`src/rtl/grid_gen_pkg.sv`:
```
// grid_gen_pkg: shared state encoding, default parameter values and the
// seed-stepping helper for the grid generation sequencer.
package grid_gen_pkg;

  localparam int unsigned GG_LFSR_WIDTH     = 4;
  localparam int unsigned GG_MAX_TRIES      = 8;
  localparam int unsigned GG_SEED_STRIDE    = 5;
  localparam int unsigned GG_CLEAR_CYCLES   = 2;
  localparam int unsigned GG_TIMEOUT_CYCLES = 4096;

  typedef enum logic [1:0] {
    ST_IDLE   = 2'd0,
    ST_CLEAR  = 2'd1,
    ST_LAUNCH = 2'd2,
    ST_REPORT = 2'd3
  } gen_state_t;

  // Advance a seed by the stride, never landing on zero (an all-zero LFSR
  // seed would lock the grid's generator).
  function automatic logic [31:0] f_seed_step(input logic [31:0] seed,
                                              input logic [31:0] stride,
                                              input int unsigned width);
    logic [31:0] mask;
    logic [31:0] s;
    if (width >= 32) mask = '1;
    else             mask = (32'd1 << width) - 32'd1;
    s = (seed + stride) & mask;
    if (s == 32'd0) s = stride & mask;
    if (s == 32'd0) s = 32'd1;
    return s;
  endfunction

endpackage

```
`src/rtl/grid_gen_watchdog.sv`:
```
// grid_gen_watchdog: per-attempt cycle counter with a saturating expiry flag.
// Counts while run is high, restarts on clear.
module grid_gen_watchdog #(
  parameter int unsigned LIMIT = 4096
) (
  input  logic clock,
  input  logic reset,
  input  logic clear,
  input  logic run,
  output logic expired
);

  localparam int unsigned CNT_W = $clog2(LIMIT + 1);

  logic [CNT_W-1:0] cnt_q, cnt_d;

  // Next count: restart on clear, otherwise count up to LIMIT and hold.
  always_comb begin
    cnt_d = cnt_q;
    if (clear)                                  cnt_d = '0;
    else if (run && (cnt_q != CNT_W'(LIMIT)))   cnt_d = cnt_q + 1'b1;
  end

  // Count register.
  always_ff @(posedge clock or posedge reset) begin
    if (reset) cnt_q <= '0;
    else       cnt_q <= cnt_d;
  end

  assign expired = run && (cnt_q == CNT_W'(LIMIT));

endmodule

```
`src/rtl/grid_gen_sequencer.sv`:
```
// grid_gen_sequencer: runs whole puzzle-generation jobs on a grid instance:
// clear the grid, launch it with a seed, retry with a new seed on failure,
// then report outcome/tries/seed with a one-cycle done pulse.
// Optional per-attempt watchdog: define GRID_GEN_TIMEOUT_EN.
module grid_gen_sequencer
  import grid_gen_pkg::*;
#(
  parameter int unsigned LFSR_WIDTH     = GG_LFSR_WIDTH,
  parameter int unsigned MAX_TRIES      = GG_MAX_TRIES,
  parameter int unsigned SEED_STRIDE    = GG_SEED_STRIDE,
  parameter int unsigned CLEAR_CYCLES   = GG_CLEAR_CYCLES,
  parameter int unsigned TIMEOUT_CYCLES = GG_TIMEOUT_CYCLES,
  localparam int unsigned TRY_W         = $clog2(MAX_TRIES + 1)
) (
  input  logic                  clock,
  input  logic                  reset,
  input  logic                  rq_gen,
  input  logic                  rq_abort,
  input  logic [LFSR_WIDTH-1:0] base_seed,
  output logic                  busy,
  output logic                  done,
  output logic                  success,
  output logic [TRY_W-1:0]      tries,
  output logic [LFSR_WIDTH-1:0] seed_used,
  output logic                  grid_reset,
  output logic                  grid_rq_start,
  output logic [LFSR_WIDTH-1:0] grid_seed,
  input  logic                  grid_done,
  input  logic                  grid_success
);

  localparam int unsigned CLR_W = $clog2(CLEAR_CYCLES + 1);

  gen_state_t            state_q, state_d;
  logic [CLR_W-1:0]      clr_cnt_q, clr_cnt_d;
  logic                  busy_q, busy_d;
  logic                  done_q, done_d;
  logic                  success_q, success_d;
  logic [TRY_W-1:0]      tries_q, tries_d;
  logic [LFSR_WIDTH-1:0] seed_used_q, seed_used_d;
  logic                  grid_reset_q, grid_reset_d;
  logic                  grid_rq_start_q, grid_rq_start_d;
  logic [LFSR_WIDTH-1:0] grid_seed_q, grid_seed_d;
  logic                  timeout_hit;

`ifdef GRID_GEN_TIMEOUT_EN
  // Watchdog restarts whenever we are not launching, so every attempt gets
  // a fresh budget.
  grid_gen_watchdog #(.LIMIT(TIMEOUT_CYCLES)) u_watchdog (
    .clock   (clock),
    .reset   (reset),
    .clear   (state_q != ST_LAUNCH),
    .run     (state_q == ST_LAUNCH),
    .expired (timeout_hit)
  );
`else
  assign timeout_hit = 1'b0;
`endif

  // Next-state and next-output logic; every output is a flop so the grid
  // and host see glitch-free, edge-aligned controls.
  always_comb begin
    state_d         = state_q;
    clr_cnt_d       = clr_cnt_q;
    done_d          = 1'b0;
    success_d       = success_q;
    tries_d         = tries_q;
    seed_used_d     = seed_used_q;
    grid_reset_d    = grid_reset_q;
    grid_rq_start_d = grid_rq_start_q;
    grid_seed_d     = grid_seed_q;
    case (state_q)
      ST_IDLE: begin
        grid_reset_d    = 1'b0;
        grid_rq_start_d = 1'b0;
        if (rq_gen) begin
          state_d      = ST_CLEAR;
          clr_cnt_d    = '0;
          grid_reset_d = 1'b1;
          grid_seed_d  = (base_seed == '0) ? LFSR_WIDTH'(1) : base_seed;
          tries_d      = TRY_W'(1);
          success_d    = 1'b0;
        end
      end
      ST_CLEAR: begin
        if (rq_abort) begin
          state_d      = ST_REPORT;
          done_d       = 1'b1;
          success_d    = 1'b0;
          seed_used_d  = grid_seed_q;
          grid_reset_d = 1'b0;
        end else if (clr_cnt_q == CLR_W'(CLEAR_CYCLES - 1)) begin
          state_d         = ST_LAUNCH;
          grid_reset_d    = 1'b0;
          grid_rq_start_d = 1'b1;
        end else begin
          clr_cnt_d = clr_cnt_q + 1'b1;
        end
      end
      ST_LAUNCH: begin
        // Abort wins over a grid completion in the same cycle.
        if (rq_abort || (grid_done && grid_success) ||
            ((grid_done || timeout_hit) && (tries_q == TRY_W'(MAX_TRIES)))) begin
          state_d         = ST_REPORT;
          done_d          = 1'b1;
          success_d       = !rq_abort && grid_done && grid_success;
          seed_used_d     = grid_seed_q;
          grid_rq_start_d = 1'b0;
        end else if (grid_done || timeout_hit) begin
          state_d         = ST_CLEAR;
          clr_cnt_d       = '0;
          grid_reset_d    = 1'b1;
          grid_rq_start_d = 1'b0;
          tries_d         = tries_q + 1'b1;
          grid_seed_d     = LFSR_WIDTH'(f_seed_step(32'(grid_seed_q),
                                                    32'(SEED_STRIDE), LFSR_WIDTH));
        end
      end
      ST_REPORT: begin
        state_d = ST_IDLE;
      end
      default: state_d = ST_IDLE;
    endcase
    busy_d = (state_d != ST_IDLE);
  end

  // State and output registers; the grid is held in reset while we are.
  always_ff @(posedge clock or posedge reset) begin
    if (reset) begin
      state_q         <= ST_IDLE;
      clr_cnt_q       <= '0;
      busy_q          <= 1'b0;
      done_q          <= 1'b0;
      success_q       <= 1'b0;
      tries_q         <= '0;
      seed_used_q     <= '0;
      grid_reset_q    <= 1'b1;
      grid_rq_start_q <= 1'b0;
      grid_seed_q     <= LFSR_WIDTH'(1);
    end else begin
      state_q         <= state_d;
      clr_cnt_q       <= clr_cnt_d;
      busy_q          <= busy_d;
      done_q          <= done_d;
      success_q       <= success_d;
      tries_q         <= tries_d;
      seed_used_q     <= seed_used_d;
      grid_reset_q    <= grid_reset_d;
      grid_rq_start_q <= grid_rq_start_d;
      grid_seed_q     <= grid_seed_d;
    end
  end

  assign busy          = busy_q;
  assign done          = done_q;
  assign success       = success_q;
  assign tries         = tries_q;
  assign seed_used     = seed_used_q;
  assign grid_reset    = grid_reset_q;
  assign grid_rq_start = grid_rq_start_q;
  assign grid_seed     = grid_seed_q;

endmodule

```
`config.mk`:
```
export PLATFORM = ihp-sg13g2
export DESIGN_NAME = grid_gen_sequencer
export DESIGN_NICKNAME = d
export VERILOG_FILES = /design/src/rtl/grid_gen_pkg.sv /design/src/rtl/grid_gen_watchdog.sv /design/src/rtl/grid_gen_sequencer.sv
export SDC_FILE = /design/constraint.sdc
export NUM_CORES = 1
export LEC_CHECK = 0
export ABC_CLOCK_PERIOD_IN_PS = 2700
export CAP_MARGIN = 5
export CORE_AREA = 20 20 83 86
export CTS_CLUSTER_SIZE = 4
export DETAILED_ROUTE_END_ITERATION = 6
export DIE_AREA = 0 0 103 106
export DONT_BUFFER_PORTS = 1
export PLACE_DENSITY_LB_ADDON = 0.05
export SETUP_SLACK_MARGIN = 0.02
export SYNTH_ARGS = -nofsm -noshare
export SYNTH_HDL_FRONTEND = slang
export SYNTH_HIERARCHICAL = 1
export SYNTH_SLANG_ARGS = --single-unit
```
`constraint.sdc`:
```
create_clock -name clock -period 2.7 [get_ports clock]
set_input_delay 0.54 -clock clock [delete_from_list [all_inputs] [get_ports clock]]
set_output_delay 0.54 -clock clock [all_outputs]
set_load 0.03 [all_outputs]
```
Yosys cells after proc, flatten, opt, wreduce, memory -nomap -nowiden
Index checks and enable logic that the tools add are counted.
Word-level totals
  flip-flop bits (word level): 21
  input bits: 10
  output and inout port bits: 17
  word-level logic and storage cells: 96
Operators by class
  add/sub/neg operators: 3
  equal/unequal tests: 15
  muxes and demuxes: 47
  reductions and logical operators: 21
Operators with widths (count)
  2-to-1 mux 32 bit: 3
  zero test 32 bit: 2
  2-to-1 mux 4 bit: 11
  case mux 4 bit (2 select lines): 3
  2-to-1 mux 2 bit: 10
  != test 2 bit (second input constant): 8
  AND reduction 4 bit: 4
  2-to-1 mux 1 bit: 14
  case mux 1 bit (3 select lines): 3
  case mux 2 bit (4 select lines): 1
  != test 3 bit (second input constant): 2
  case mux 2 bit (3 select lines): 1
  AND reduction 6 bit: 1
  nonzero test 2 bit: 3
  adder 4 x 1 -> 4 bit (second input constant): 1
  adder 4 x 3 -> 4 bit (second input constant): 1
  == test 2 x 1 -> 1 bit (second input constant): 2
  == test 2 bit (second input constant): 2
  == test 4 bit (second input constant): 1
  logical AND 1 bit: 4
  zero test 4 bit: 1
  AND reduction 3 bit: 1
  nonzero test 3 bit: 1
  adder 2 x 1 -> 2 bit (second input constant): 1
  4 further kinds: 5

Longest topological paths before layout
Gate-level depths: netlist of the first run.
  depth in word-level cells: 11
  depth in mapped cells: 7
  depth with buffers taken out: 5

Worst setup path after synthesis of the first run
No wires, ideal clock.
  path type: input port to flip-flop
  start point: input grid_success
  end point: register seed_used_q[3], in the netlist seed_used[3]
  library setup time: 123 ps
  data arrival time: 1170 ps
  required time: 2577 ps
  path slack: 1407 ps
  stages: 4
  path buffers: 0
  cell sequence: a21o_2 -> a21o_1 -> a22oi_1 -> mux2_1
Between the ends
  longest elaborated chain between the ends: 5
RTL lines
  from (decl): RTL line grid_gen_sequencer.sv:29  | input logic grid_success
  logical AND 1 bit: RTL line grid_gen_sequencer.sv:102  | if (rq_abort || (grid_done && grid_success) ||
  logical OR 1 bit (2 in series): RTL line grid_gen_sequencer.sv:102
  != test 2 bit (no source line)
  AND reduction 3 bit (no source line)
  to (signal assigned): RTL line grid_gen_sequencer.sv:147  | seed_used_q <= seed_used_d;
  to (decl): RTL line grid_gen_sequencer.sv:40  | logic [LFSR_WIDTH-1:0] seed_used_q, seed_used_d;
Every way passes these cells.
A chain may end at the register's enable or synchronous reset.

Final worst setup path of the first run
  start point: register state_q[0]
  end point: register clr_cnt_q[0]
Between the ends
  longest elaborated chain between the ends: 3
  elaborated cells between the ends (all ways): 11
  those cells by class: eq/ne (7); mux (1); reduce/logical (3)
RTL lines
  from (decl): RTL line grid_gen_sequencer.sv:34  | gen_state_t state_q, state_d;
  from (signal assigned): RTL line grid_gen_sequencer.sv:141  | state_q <= state_d;
  == test 2 bit, or another cell as far along: RTL line grid_gen_sequencer.sv:72  | case (state_q)
  != test 2 bit (no source line) / nonzero test 3 bit (equally long branches)
  AND reduction 6 bit (no source line)
  to (signal assigned): RTL line grid_gen_sequencer.sv:142  | clr_cnt_q <= clr_cnt_d;
  to (decl): RTL line grid_gen_sequencer.sv:35  | logic [CLR_W-1:0] clr_cnt_q, clr_cnt_d;
Several ways; a longest one is shown, not always the timed one.

==> results of run 1 <==
==> stage by stage <==
| step | total power [mW] | worst slack [ns] | hold WS, ns | cell area, µm² | utilization, % |
|---|---|---|---|---|---|
| final | 1.17 | 1.40 | 0.299 | 2080 | 55.0 |
| after floorplan | 0.997 | 1.41 | 0.257 | 2010 | - |
| after global routing | 1.24 | 1.28 | 0.322 | 2080 | 55.0 |
| after global placement | 1.07 | 1.28 | 0.284 | 2020 | 53.4 |
| after detailed placement | 1.07 | 1.28 | 0.282 | 2020 | 53.4 |
| after CTS | 1.18 | 1.40 | 0.300 | 2080 | 55.0 |
==> worst max-delay path: stages, from the launching register on <==
cell and delay, ns:
dfrbpq_1 0.23, buf_1 0.15, nor2_1 0.18, nand2_2 0.15, o21ai_1 0.09, buf_1 0.20, a21oi_1 0.07, mux2_1 0.12
==> per-layer routing <==
metal	vias up	track usage, %
Metal1	464	-
Metal2	392	13.2
Metal3	18	7.80
Metal4	0	0
Metal5	-	0
==> worst max-delay path by stage <==
stage	startpoint	endpoint	slack, ns	cells past startpoint
detailed placement	grid_success	seed_used[0]	1.28	4
global placement	grid_success	seed_used[3]	1.28	4
global route	state_q[0]	clr_cnt_q[0]	1.28	7
finish	state_q[0]	clr_cnt_q[0]	1.40	7
CTS	state_q[0]	clr_cnt_q[0]	1.40	7
floorplan	grid_success	seed_used[3]	1.41	4
==> area by class of cell <==
cell class | count | area share [%]
flip-flops and latches | 21 | 49.5
multi-input cells | 93 | 43.6
clock buffers | 5 | 2.18
repair buffers | 6 | 2.10
inverters | 7 | 1.83
clock inverters | 3 | 0.786
==> logic make-up after synthesis <==
| group | synth area share, % |
|---|---|
| and+or+nand+nor | 24.3 |
| AOI/OAI and AO/OA | 13.5 |
| DFF | 51.1 |
| buffers and inverters | 3.88 |
| muxes | 7.21 |
==> sequential cells by signal (all words and copies together) (netlist names) <==
name and count:
seed_used 4, grid_rq_start 1, tries 4, grid_seed 4, grid_reset 1, busy 1
state_q 2, done 1, clr_cnt_q 2, success 1
==> cells in the final DEF, fill, tap and decap left out <==
master,synthesis,routed
or2_1,1,1
nor2_1,16,16
inv_1,7,10
nand2b_1,6,6
buf_1,1,6
a221oi_1,1,1
nand2_1,8,8
a22oi_1,2,2
and2_1,3,3
nand3b_1,2,2
a21o_1,1,1
nand2_2,1,1
nor2b_1,7,7
a21oi_1,12,12
o21ai_1,11,11
nor3_1,7,7
nand3_1,3,3
mux2_1,8,8
buf_2,2,5
dfrbpq_1,21,21
a21o_2,1,1
nor4_1,3,3
==> power groups by stage <==
| stage | combinational (mW) | clock, mW | sequential, mW |
|---|---|---|---|
| 2_1_floorplan | 0.262 | 0 | 0.735 |
| 3_3_place_gp | 0.295 | 0 | 0.774 |
| 3_5_place_dp | 0.299 | 0 | 0.775 |
| 4_1_cts | 0.301 | 0.111 | 0.768 |
| 5_1_grt | 0.335 | 0.124 | 0.780 |
| 6_report | 0.298 | 0.108 | 0.760 |
==> flow_summary.rst, run 1 <==
.. list-table::
   :header-rows: 1

   * - Metric
     - Value
   * - Int Power
     - 0.770 mW
   * - Proportion of layout cells with a drive suffix above 1
     - 5.19%
   * - Final routed wirelength across all metal layers
     - 3600 µm
   * - Count of different cell masters after synthesis
     - 23
   * - Number of filler instances in the final layout
     - 216
   * - Final net count
     - 144
   * - Number of gates resized after CTS
     - 0
   * - Pin count of the biggest net entering global routing
     - 9
   * - Portion of total power attributed to sequential cells
     - 65.2%
   * - Leading cell types by total area after synthesis
     - dfrbpq_1 51%, mux2_1 7.2%, nor2_1 5.8%, a21oi_1 5.4%, o21ai_1 5.0%
   * - Path type of the worst setup path
     - flip-flop to flip-flop
   * - Critical Path End Type
     - flip-flop
   * - Largest buffer count on any clock path
     - 2
   * - Highest routing layer actually used
     - Metal4
   * - Hold path startpoint
     - clr_cnt_q[1]
   * - Startpoint class of the critical path
     - flip-flop
   * - Synth cell count leaders
     - 21 x dfrbpq_1, 16 x nor2_1, 12 x a21oi_1, 11 x o21ai_1
   * - Gr usage total
     - 5.06%
   * - Final ANT Viol Nets
     - 0
   * - Floorplan row count
     - 16
   * - TritonCTS Buffers
     - 5
   * - Height of the die
     - 106 µm
   * - Post-CTS clock slew at the launch and capture registers of the worst setup and hold paths
     - 0.06 ns
   * - Setup repair after global routing missed its margin
     - no
   * - Largest fanout of any net on the critical path
     - 8
   * - Number of hold violations in the final report
     - 0
   * - Total of hold buffers inserted after clock tree synthesis
     - 0
   * - Final estimated routing congestion in global placement
     - 0.490
   * - Global-route wire length before repair
     - 5800 µm
   * - Summed negative setup slack over all endpoints
     - 0 ns
   * - Net Count, Synth
     - 135
   * - First-iteration detailed-routing DRC count
     - 69
   * - Metal3 wire len
     - 1610 µm
   * - Startpoint of the lowest-slack register-to-register path
     - state_q[0]
   * - Post-synth top area cell
     - dfrbpq_1
   * - Via density per instance
     - 6.47
   * - CTS tree
     - built
   * - Reg area
     - 0.00103 mm²
   * - I/O pin cnt
     - 27
   * - Tcrit/Tclk final
     - 48.2%
   * - Proportion of netlist area held by the largest area contributor
     - 51.1%
   * - Fraction of power spent switching nets
     - 34.0%
   * - CTS sink cnt
     - 21
   * - Type of the most critical hold path
     - flip-flop to flip-flop
   * - Area of the mapped netlist
     - 0.00201 mm²
   * - Transition time of the tightest slew-check pin
     - 0.261 ns
   * - Max-capacitance violation count
     - 0
   * - Worst reg2reg setup slack
     - 1.40 ns
   * - Worst hold path endpoint
     - clr_cnt_q[1]
   * - Relative contribution of combinational cells to total power
     - 25.6%
   * - Largest clock skew in the final design
     - 0.00275 ns
   * - Part of the Yosys area used for sequential elements
     - 51.1%
   * - First-pass iteration count of the detailed router
     - 4
   * - Post CTS Setup Buffer Count
     - 0
   * - Total number of vias
     - 874
   * - Relative contribution of the clock network to total power
     - 9.2%
   * - Hold Path Stages
     - 2
   * - Endpoint of the most critical register-to-register path
     - clr_cnt_q[0]
   * - Number of cells traversed by the worst register-to-register path
     - 7
   * - Die ar.
     - 0.0109 mm²
   * - Post-detailed-route DRC marker count
     - 0
   * - Initial Util
     - 53.3%
   * - Worst EP arrival
     - 1.39 ns
   * - Pins over their slew limit
     - 0
   * - Number of H-tree branching levels
     - 2
   * - Gate count after technology mapping
     - 125
   * - Final HPWL DP
     - 2870 µm
   * - Min Clock Period, post-route
     - 1.30 ns
   * - Total inserted antenna cells
     - 0
   * - Worst-case headroom to the max-slew limit
     - 89.6%
   * - Average wire length per cell after detail routing
     - 26.6 µm
   * - Routed length on Metal2
     - 1890 µm
   * - Vias in the first global route
     - 923
   * - Final standard cell count with taps included and fillers excluded
     - 135
   * - DP Cell Count
     - 127
   * - Clock Latency Late Sink
     - 0.20 ns
   * - Cell with the most instances after synthesis
     - dfrbpq_1
   * - Warning count from the yosys run
     - 3
   * - Number of antenna violations at the first check in global routing
     - 0
   * - Metal4 wire len
     - 97 µm
   * - Total power density per cell area
     - 561 mW/mm²
   * - Grt total ovfl
     - 0
   * - Leak
     - 114 nW
   * - Result of the run
     - finished, final reports clean
   * - Root Buffer
     - buf_2
   * - Switching power of the nets
     - 0.396 mW
   * - Max IR drop VDD
     - 2.99 mV
   * - Area added between synthesis and finish
     - 3.25%
   * - Required @ worst endpoint
     - 2.79 ns
   * - Synth Flop Type
     - dfrbpq_1
   * - Setup-violating endpoint count in the final report
     - 0
   * - Buffers on Ports
     - 0
   * - Number of max-fanout violations in the final report
     - 0
   * - Synthesized area per cell
     - 16.1 µm²
   * - Synthesized flop and latch total
     - 21
   * - Max Freq
     - 769 MHz
   * - Tapcell Cnt
     - 0
   * - Area of the multi-input gates
     - 905 µm²
   * - Area inside the core boundary
     - 0.00377 mm²
   * - Width of the die
     - 103 µm
(Power assumes the default switching activity.)
==> run 2: changes to the inputs <==
--- a/config.mk
+++ b/config.mk
@@ -5,7 +5,7 @@
 export SDC_FILE = /design/constraint.sdc
 export NUM_CORES = 1
 export LEC_CHECK = 0
-export ABC_CLOCK_PERIOD_IN_PS = 2700
+export ABC_CLOCK_PERIOD_IN_PS = 1000
 export CAP_MARGIN = 5
 export CORE_AREA = 20 20 83 86
 export CTS_CLUSTER_SIZE = 4
==> constraint.sdc (replaced) <==
create_clock -name clock -period 1 [get_ports clock]
set_input_delay 0.2 -clock clock [delete_from_list [all_inputs] [get_ports clock]]
set_output_delay 0.2 -clock clock [all_outputs]
set_load 0.03 [all_outputs]
==> run 2 against run 1 <==
  * The flow now finishes with violations (setup timing)
  * Clock skew is 0.0052 ns higher
  * Critical path depth decreased by 1
  * Critical endpoint is now seed_used[1]
  * Non-clock buffer count increased by 31
  * Global-route usage is 0.20 points higher
  * Power grew to 3.0 times the previous value
  * Clock-buffer cell count did not move
  * Core utilization rose by 8.8 points
  * Sequential share of layout area down 6.5 points
  * Fmax increased by 24%
  * Clock power rose to 2.7 times the previous value
==> flow_summary.rst, run 2 (same netlist as run 1, synthesis figures left out) <==
.. list-table::
   :header-rows: 1

   * - Metric
     - Value
   * - Result of the run
     - finished with violations
   * - Worst setup slack before clock tree synthesis
     - -0.00277 ns
   * - Setup-violating endpoint count in the final report
     - 5
   * - Total inserted antenna cells
     - 0
   * - Total of hold buffers inserted after clock tree synthesis
     - 0
   * - Total number of vias
     - 987
   * - Final ANT Viol Nets
     - 0
   * - CTS tree
     - built
   * - Area added between synthesis and finish
     - 19.7%
   * - Tcrit/Tclk final
     - 105%
   * - Pins over their slew limit
     - 0
   * - Number of antenna violations at the first check in global routing
     - 0
   * - Die ar.
     - 0.0109 mm²
   * - Type of the most critical hold path
     - primary input to flip-flop
   * - Utilization of the core after routing
     - 63.8%
   * - Final net count
     - 175
   * - Max-capacitance violation count
     - 0
   * - Number of filler instances in the final layout
     - 212
   * - Reg area
     - 0.00104 mm²
   * - Area inside the core boundary
     - 0.00377 mm²
   * - Violations in the final reports
     - setup timing
   * - Kind of cell adding the most delay to the critical path
     - compound AO/OA/AOI/OAI gates
   * - Setup crit start
     - tries[3]
   * - I/O pin cnt
     - 27
   * - CP cell instances
     - nor2b_1 -> a21o_2 -> a21o_1 -> a22oi_1 -> buf_2 -> mux2_1
   * - Width of the die
     - 103 µm
   * - Endpoint of the most critical register-to-register path
     - seed_used[1]
   * - Area of the multi-input gates
     - 980 µm²
   * - Height of the die
     - 106 µm
   * - Final routed wirelength across all metal layers
     - 4110 µm
   * - Floorplan row count
     - 16
   * - Worst-case headroom to the max-slew limit
     - 91.7%
   * - Critical Path End Type
     - flip-flop
   * - Grt total ovfl
     - 0
   * - Final estimated routing congestion in global placement
     - 0.500
   * - Summed negative setup slack over all endpoints
     - -0.165 ns
   * - CTS sink cnt
     - 21
   * - Buffers on Ports
     - 0
   * - Setup repair after global routing missed its margin
     - yes
   * - Min Clock Period, post-route
     - 1.05 ns
   * - Max Freq
     - 951 MHz
   * - TritonCTS Buffers
     - 5
   * - Largest clock skew in the final design
     - 0.00795 ns
   * - Tapcell Cnt
     - 0
   * - Path type of the worst setup path
     - flip-flop to flip-flop
   * - Proportion of layout cells with a drive suffix above 1
     - 21.1%
   * - Clock Latency Late Sink
     - 0.20 ns
   * - Post-detailed-route DRC marker count
     - 0
   * - Number of cells traversed by the worst register-to-register path
     - 6
   * - Final HPWL DP
     - 3070 µm
   * - First-pass iteration count of the detailed router
     - 4
   * - Slowest cell on the critical path
     - dfrbpq_2
   * - Startpoint of the lowest-slack register-to-register path
     - tries[3]
   * - Most frequent cells in the layout
     - 26 x buf_1, 17 x dfrbpq_1, 15 x buf_2
   * - Startpoint class of the critical path
     - flip-flop
   * - Largest buffer count on any clock path
     - 2
   * - Bufs and invs on worst path
     - 1
   * - Via density per instance
     - 5.95
   * - Worst reg2reg setup slack
     - -0.05 ns
   * - Worst setup path endpoint
     - seed_used[1]
   * - First-iteration detailed-routing DRC count
     - 54
   * - Transition time of the tightest slew-check pin
     - 0.209 ns
   * - Worst EP arrival
     - 1.13 ns
   * - Gr usage total
     - 5.26%
   * - Average wire length per cell after detail routing
     - 24.7 µm
   * - Largest fanout of any net on the critical path
     - 4
   * - Post-CTS clock slew at the launch and capture registers of the worst setup and hold paths
     - 0.07 ns
   * - Leak
     - 93.9 nW
   * - Total power density per cell area
     - 1440 mW/mm²
   * - Power consumption
     - 3.46 mW
   * - Required @ worst endpoint
     - 1.08 ns
   * - Delay contributed by the slowest stage of the critical path
     - 0.19 ns
   * - Slack of the critical path
     - -0.0512 ns
   * - Pin count of the biggest net entering global routing
     - 9
   * - Path length in cells of the critical path
     - 6
   * - Root Buffer
     - buf_2
   * - Initial Util
     - 53.3%
   * - Number of max-fanout violations in the final report
     - 0
   * - Global-route wire length before repair
     - 6150 µm
   * - Vias in the first global route
     - 988
   * - Commonest non-fill, non-tap cell in the layout
     - buf_1
   * - Number of H-tree branching levels
     - 2
   * - Max IR drop VDD
     - 14.7 mV
   * - Number of hold violations in the final report
     - 0
==> run 2: cell types whose count changed in the layout (fill, tap and decap cells not counted), moves of 4 or more <==
cell | before | now
buf_2 | 5 | 15
buf_1 | 6 | 26
dfrbpq_2 | 0 | 4
nor2_1 | 16 | 11
nor2_2 | 0 | 5
dfrbpq_1 | 21 | 17
==> run 2: layout make-up <==
type / instances / area share [%]
clock buffer: 5 / 1.88
clock inverter: 3 / 0.678
inverter: 7 / 1.58
multi-input combinational: 93 / 40.7
sequential: 21 / 43.0
timing repair buffer: 37 / 12.2
==> run 2: per-stage QoR <==
stage | cells | area [µm²] | hold slack [ns]
2_1_floorplan | 125 | 2020 | 0.257
3_3_place_gp | 146 | 2170 | 0.266
3_5_place_dp | 146 | 2170 | 0.273
4_1_cts | 160 | 2290 | 0.141
5_1_grt | 166 | 2410 | 0.117
6_report | 166 | 2410 | 0.135
==> run 2: power breakdown <==
part	internal (mW)	switching (mW)
Sequential	1.61	0.283
Clock	0.109	0.180
Combinational	0.550	0.733
Total	2.27	1.20
==> run 2: per-layer routing <==
| layer | routed length (µm) | part of all wire, % | global-route usage (%) |
|---|---|---|---|
| Metal5 | 0 | 0 | 0 |
| Metal4 | 71 | 1.7 | 0 |
| Metal3 | 1760 | 43 | 8.36 |
| Metal2 | 2280 | 55 | 13.4 |
==> run 2: how the worst min path moves through the flow <==
stage                      start      endpoint  slack, ns  depth (start not counted)
global route              rq_gen          busy       0.12                          2
floorplan           clr_cnt_q[1]  clr_cnt_q[1]       0.26                          2
finish                    rq_gen          busy       0.14                          2
global placement    clr_cnt_q[1]  clr_cnt_q[1]       0.27                          2
detailed placement  clr_cnt_q[1]  clr_cnt_q[1]       0.27                          2
CTS                 grid_success       success       0.14                          2
==> run 2: what timing repair did <==
item                       CTS  global route
pin swaps                    1             8
gates resized for setup      2            18
cloned                       0             0
setup buffers                6             8
setup endpoints to repair    6            16
==> run 3: changes to the inputs <==
--- a/config.mk
+++ b/config.mk
@@ -5,7 +5,7 @@
 export SDC_FILE = /design/constraint.sdc
 export NUM_CORES = 1
 export LEC_CHECK = 0
-export ABC_CLOCK_PERIOD_IN_PS = 1000
+export ABC_CLOCK_PERIOD_IN_PS = 900
 export CAP_MARGIN = 5
 export CORE_AREA = 20 20 83 86
 export CTS_CLUSTER_SIZE = 4
==> constraint.sdc (replaced) <==
create_clock -name clock -period 0.9 [get_ports clock]
set_input_delay 0.18 -clock clock [delete_from_list [all_inputs] [get_ports clock]]
set_output_delay 0.18 -clock clock [all_outputs]
set_load 0.03 [all_outputs]
==> run 3 against run 2 <==
  * The run still ends with setup timing unresolved
  * Design area is 2.9% higher
  * Power is 14% higher
  * Die area unchanged
  * Clock power grew 13%
  * Wire length is 1.4% lower
  * First-iteration DRC count decreased by 13%
  * Critical path depth is the same
  * Non-clock buffer count grew 1
  * Core utilization increased by 1.8 points
  * Via count grew 2.5%
  * Global-route usage up 0.24 points
  * Largest power group unchanged
==> flow_summary.rst, run 3 (same netlist as run 1, synthesis figures left out) <==
.. list-table::
   :header-rows: 1

   * - Metric
     - Value
   * - Result of the run
     - finished with violations
   * - Violations in the final reports
     - setup timing
   * - Number of max-fanout violations in the final report
     - 0
   * - Pin count of the biggest net entering global routing
     - 9
   * - Largest buffer count on any clock path
     - 2
   * - Final estimated routing congestion in global placement
     - 0.508
   * - Grt total ovfl
     - 0
   * - Delay contributed by the slowest stage of the critical path
     - 0.20 ns
   * - Proportion of layout cells with a drive suffix above 1
     - 26.9%
   * - Post-detailed-route DRC marker count
     - 0
   * - Setup repair after global routing missed its margin
     - yes
   * - Width of the die
     - 103 µm
   * - Largest fanout of any net on the critical path
     - 4
   * - Min Clock Period, post-route
     - 0.993 ns
   * - Utilization of the core after routing
     - 65.7%
   * - Number of H-tree branching levels
     - 2
   * - Largest clock skew in the final design
     - 0.00616 ns
   * - Root Buffer
     - buf_2
   * - Clock Latency Late Sink
     - 0.20 ns
   * - Total inserted antenna cells
     - 0
   * - Number of filler instances in the final layout
     - 198
   * - Worst reg2reg setup slack
     - -0.09 ns
   * - Number of hold violations in the final report
     - 0
   * - Final routed wirelength across all metal layers
     - 4050 µm
   * - Vias in the first global route
     - 991
   * - Startpoint class of the critical path
     - flip-flop
   * - Via density per instance
     - 6.06
   * - Total number of vias
     - 1012
   * - Die ar.
     - 0.0109 mm²
   * - Final ANT Viol Nets
     - 0
   * - Worst EP arrival
     - 1.08 ns
   * - Slack of the critical path
     - -0.0932 ns
   * - Total of hold buffers inserted after clock tree synthesis
     - 0
   * - CTS sink cnt
     - 21
   * - Area inside the core boundary
     - 0.00377 mm²
   * - Tcrit/Tclk final
     - 110%
   * - Post-route worst hold slack
     - 0.121 ns
   * - TritonCTS Buffers
     - 5
   * - Max Freq
     - 1010 MHz
   * - Setup-violating endpoint count in the final report
     - 15
   * - Transition time of the tightest slew-check pin
     - 0.238 ns
   * - Number of antenna violations at the first check in global routing
     - 0
   * - Tapcell Cnt
     - 0
   * - Post-CTS clock slew at the launch and capture registers of the worst setup and hold paths
     - 0.07 ns
   * - Floorplan row count
     - 16
   * - First-iteration detailed-routing DRC count
     - 47
   * - Worst-case headroom to the max-slew limit
     - 90.5%
   * - Max IR drop VDD
     - 13.9 mV
   * - Final HPWL DP
     - 3090 µm
   * - Slowest cell on the critical path
     - dfrbpq_2
   * - Power consumption
     - 3.94 mW
   * - Required @ worst endpoint
     - 0.99 ns
   * - Final net count
     - 176
   * - Area after detailed placement
     - 0.00230 mm²
   * - Reg area
     - 0.00104 mm²
   * - Area of the multi-input gates
     - 994 µm²
   * - Total power density per cell area
     - 1590 mW/mm²
   * - Critical Path End Type
     - flip-flop
   * - Final standard cell count with taps included and fillers excluded
     - 167
   * - Buffers on Ports
     - 0
   * - CTS tree
     - built
   * - I/O pin cnt
     - 27
   * - Type of the most critical hold path
     - primary input to flip-flop
   * - Post-layout instance area
     - 0.00248 mm²
   * - Global-route wire length before repair
     - 6400 µm
   * - Average wire length per cell after detail routing
     - 24.3 µm
   * - Initial Util
     - 53.3%
   * - Commonest non-fill, non-tap cell in the layout
     - buf_1
   * - DP Cell Count
     - 154
   * - Height of the die
     - 106 µm
   * - Leak
     - 93.2 nW
   * - Gr usage total
     - 5.50%
   * - Most frequent cells in the layout
     - 23 x buf_1, 16 x buf_2, 15 x dfrbpq_1
   * - Path type of the worst setup path
     - flip-flop to flip-flop
   * - First-pass iteration count of the detailed router
     - 4
   * - Pins over their slew limit
     - 0
   * - CP cell instances
     - nor2b_1 -> a21o_2 -> a21o_1 -> a22oi_1 -> buf_2 -> mux2_1
   * - Max-capacitance violation count
     - 0
   * - Area added between synthesis and finish
     - 23.2%
-- run 3: cell count changes in the layout (fill, tap and decap cells not counted), sizes merged --
cell  change
buf       +1
-- run 3: final cells by class --
type / count / area share [%]
inverters: 7 / 1.61
clock buffers: 5 / 1.83
multi-input cells: 93 / 40.1
repair buffers: 38 / 13.8
clock inverters: 3 / 0.659
flip-flops and latches: 21 / 41.9
-- run 3: through the flow --
step | setup TNS [ns] | setup slack (ns)
2_1_floorplan | -0.530 | -0.144
3_3_place_gp | -0.328 | -0.0555
3_5_place_dp | -0.586 | -0.0938
4_1_cts | -0.809 | -0.0980
5_1_grt | -1.58 | -0.136
6_report | -0.747 | -0.0932
-- run 3: path summary, 6_finish.rpt --
check / endpoint / depth (start not counted) / start
min: success / 2 / grid_success
min in group asynchronous: clr_cnt_q[0] / 1 / reset
max: seed_used[0] / 6 / tries[3]
max in group asynchronous: seed_used[1] / 2 / reset
max reg2reg: seed_used[0] / 6 / tries[3]
min reg2reg: clr_cnt_q[1] / 2 / clr_cnt_q[1]
-- run 3: power breakdown --
group / internal [mW] / switching [mW]
combinational: 0.686 / 0.840
sequential: 1.80 / 0.294
clock: 0.121 / 0.206
total: 2.60 / 1.34
-- run 3: layer usage --
metal	vias to the layer above	global-route usage, %	routed length [µm]
Metal1	530	-	-
Metal2	460	14.8	2290
Metal3	22	8.20	1680
Metal4	0	0	76
Metal5	-	0	0
-- run 3: worst max-delay path: cells and delay by family, from the launching register on --
| family | cells | cell delay (ns) |
|---|---|---|
| AOI/OAI and AO/OA | 3 | 0.34 |
| buffers and inverters | 1 | 0.12 |
| DFF | 1 | 0.20 |
| muxes | 1 | 0.16 |
| and+or+nand+nor | 1 | 0.07 |
-- run 3: timing repair --
item	CTS	global route
gates resized for setup	5	13
setup buffers	3	2
setup endpoints to repair	16	22
pin swaps	7	3
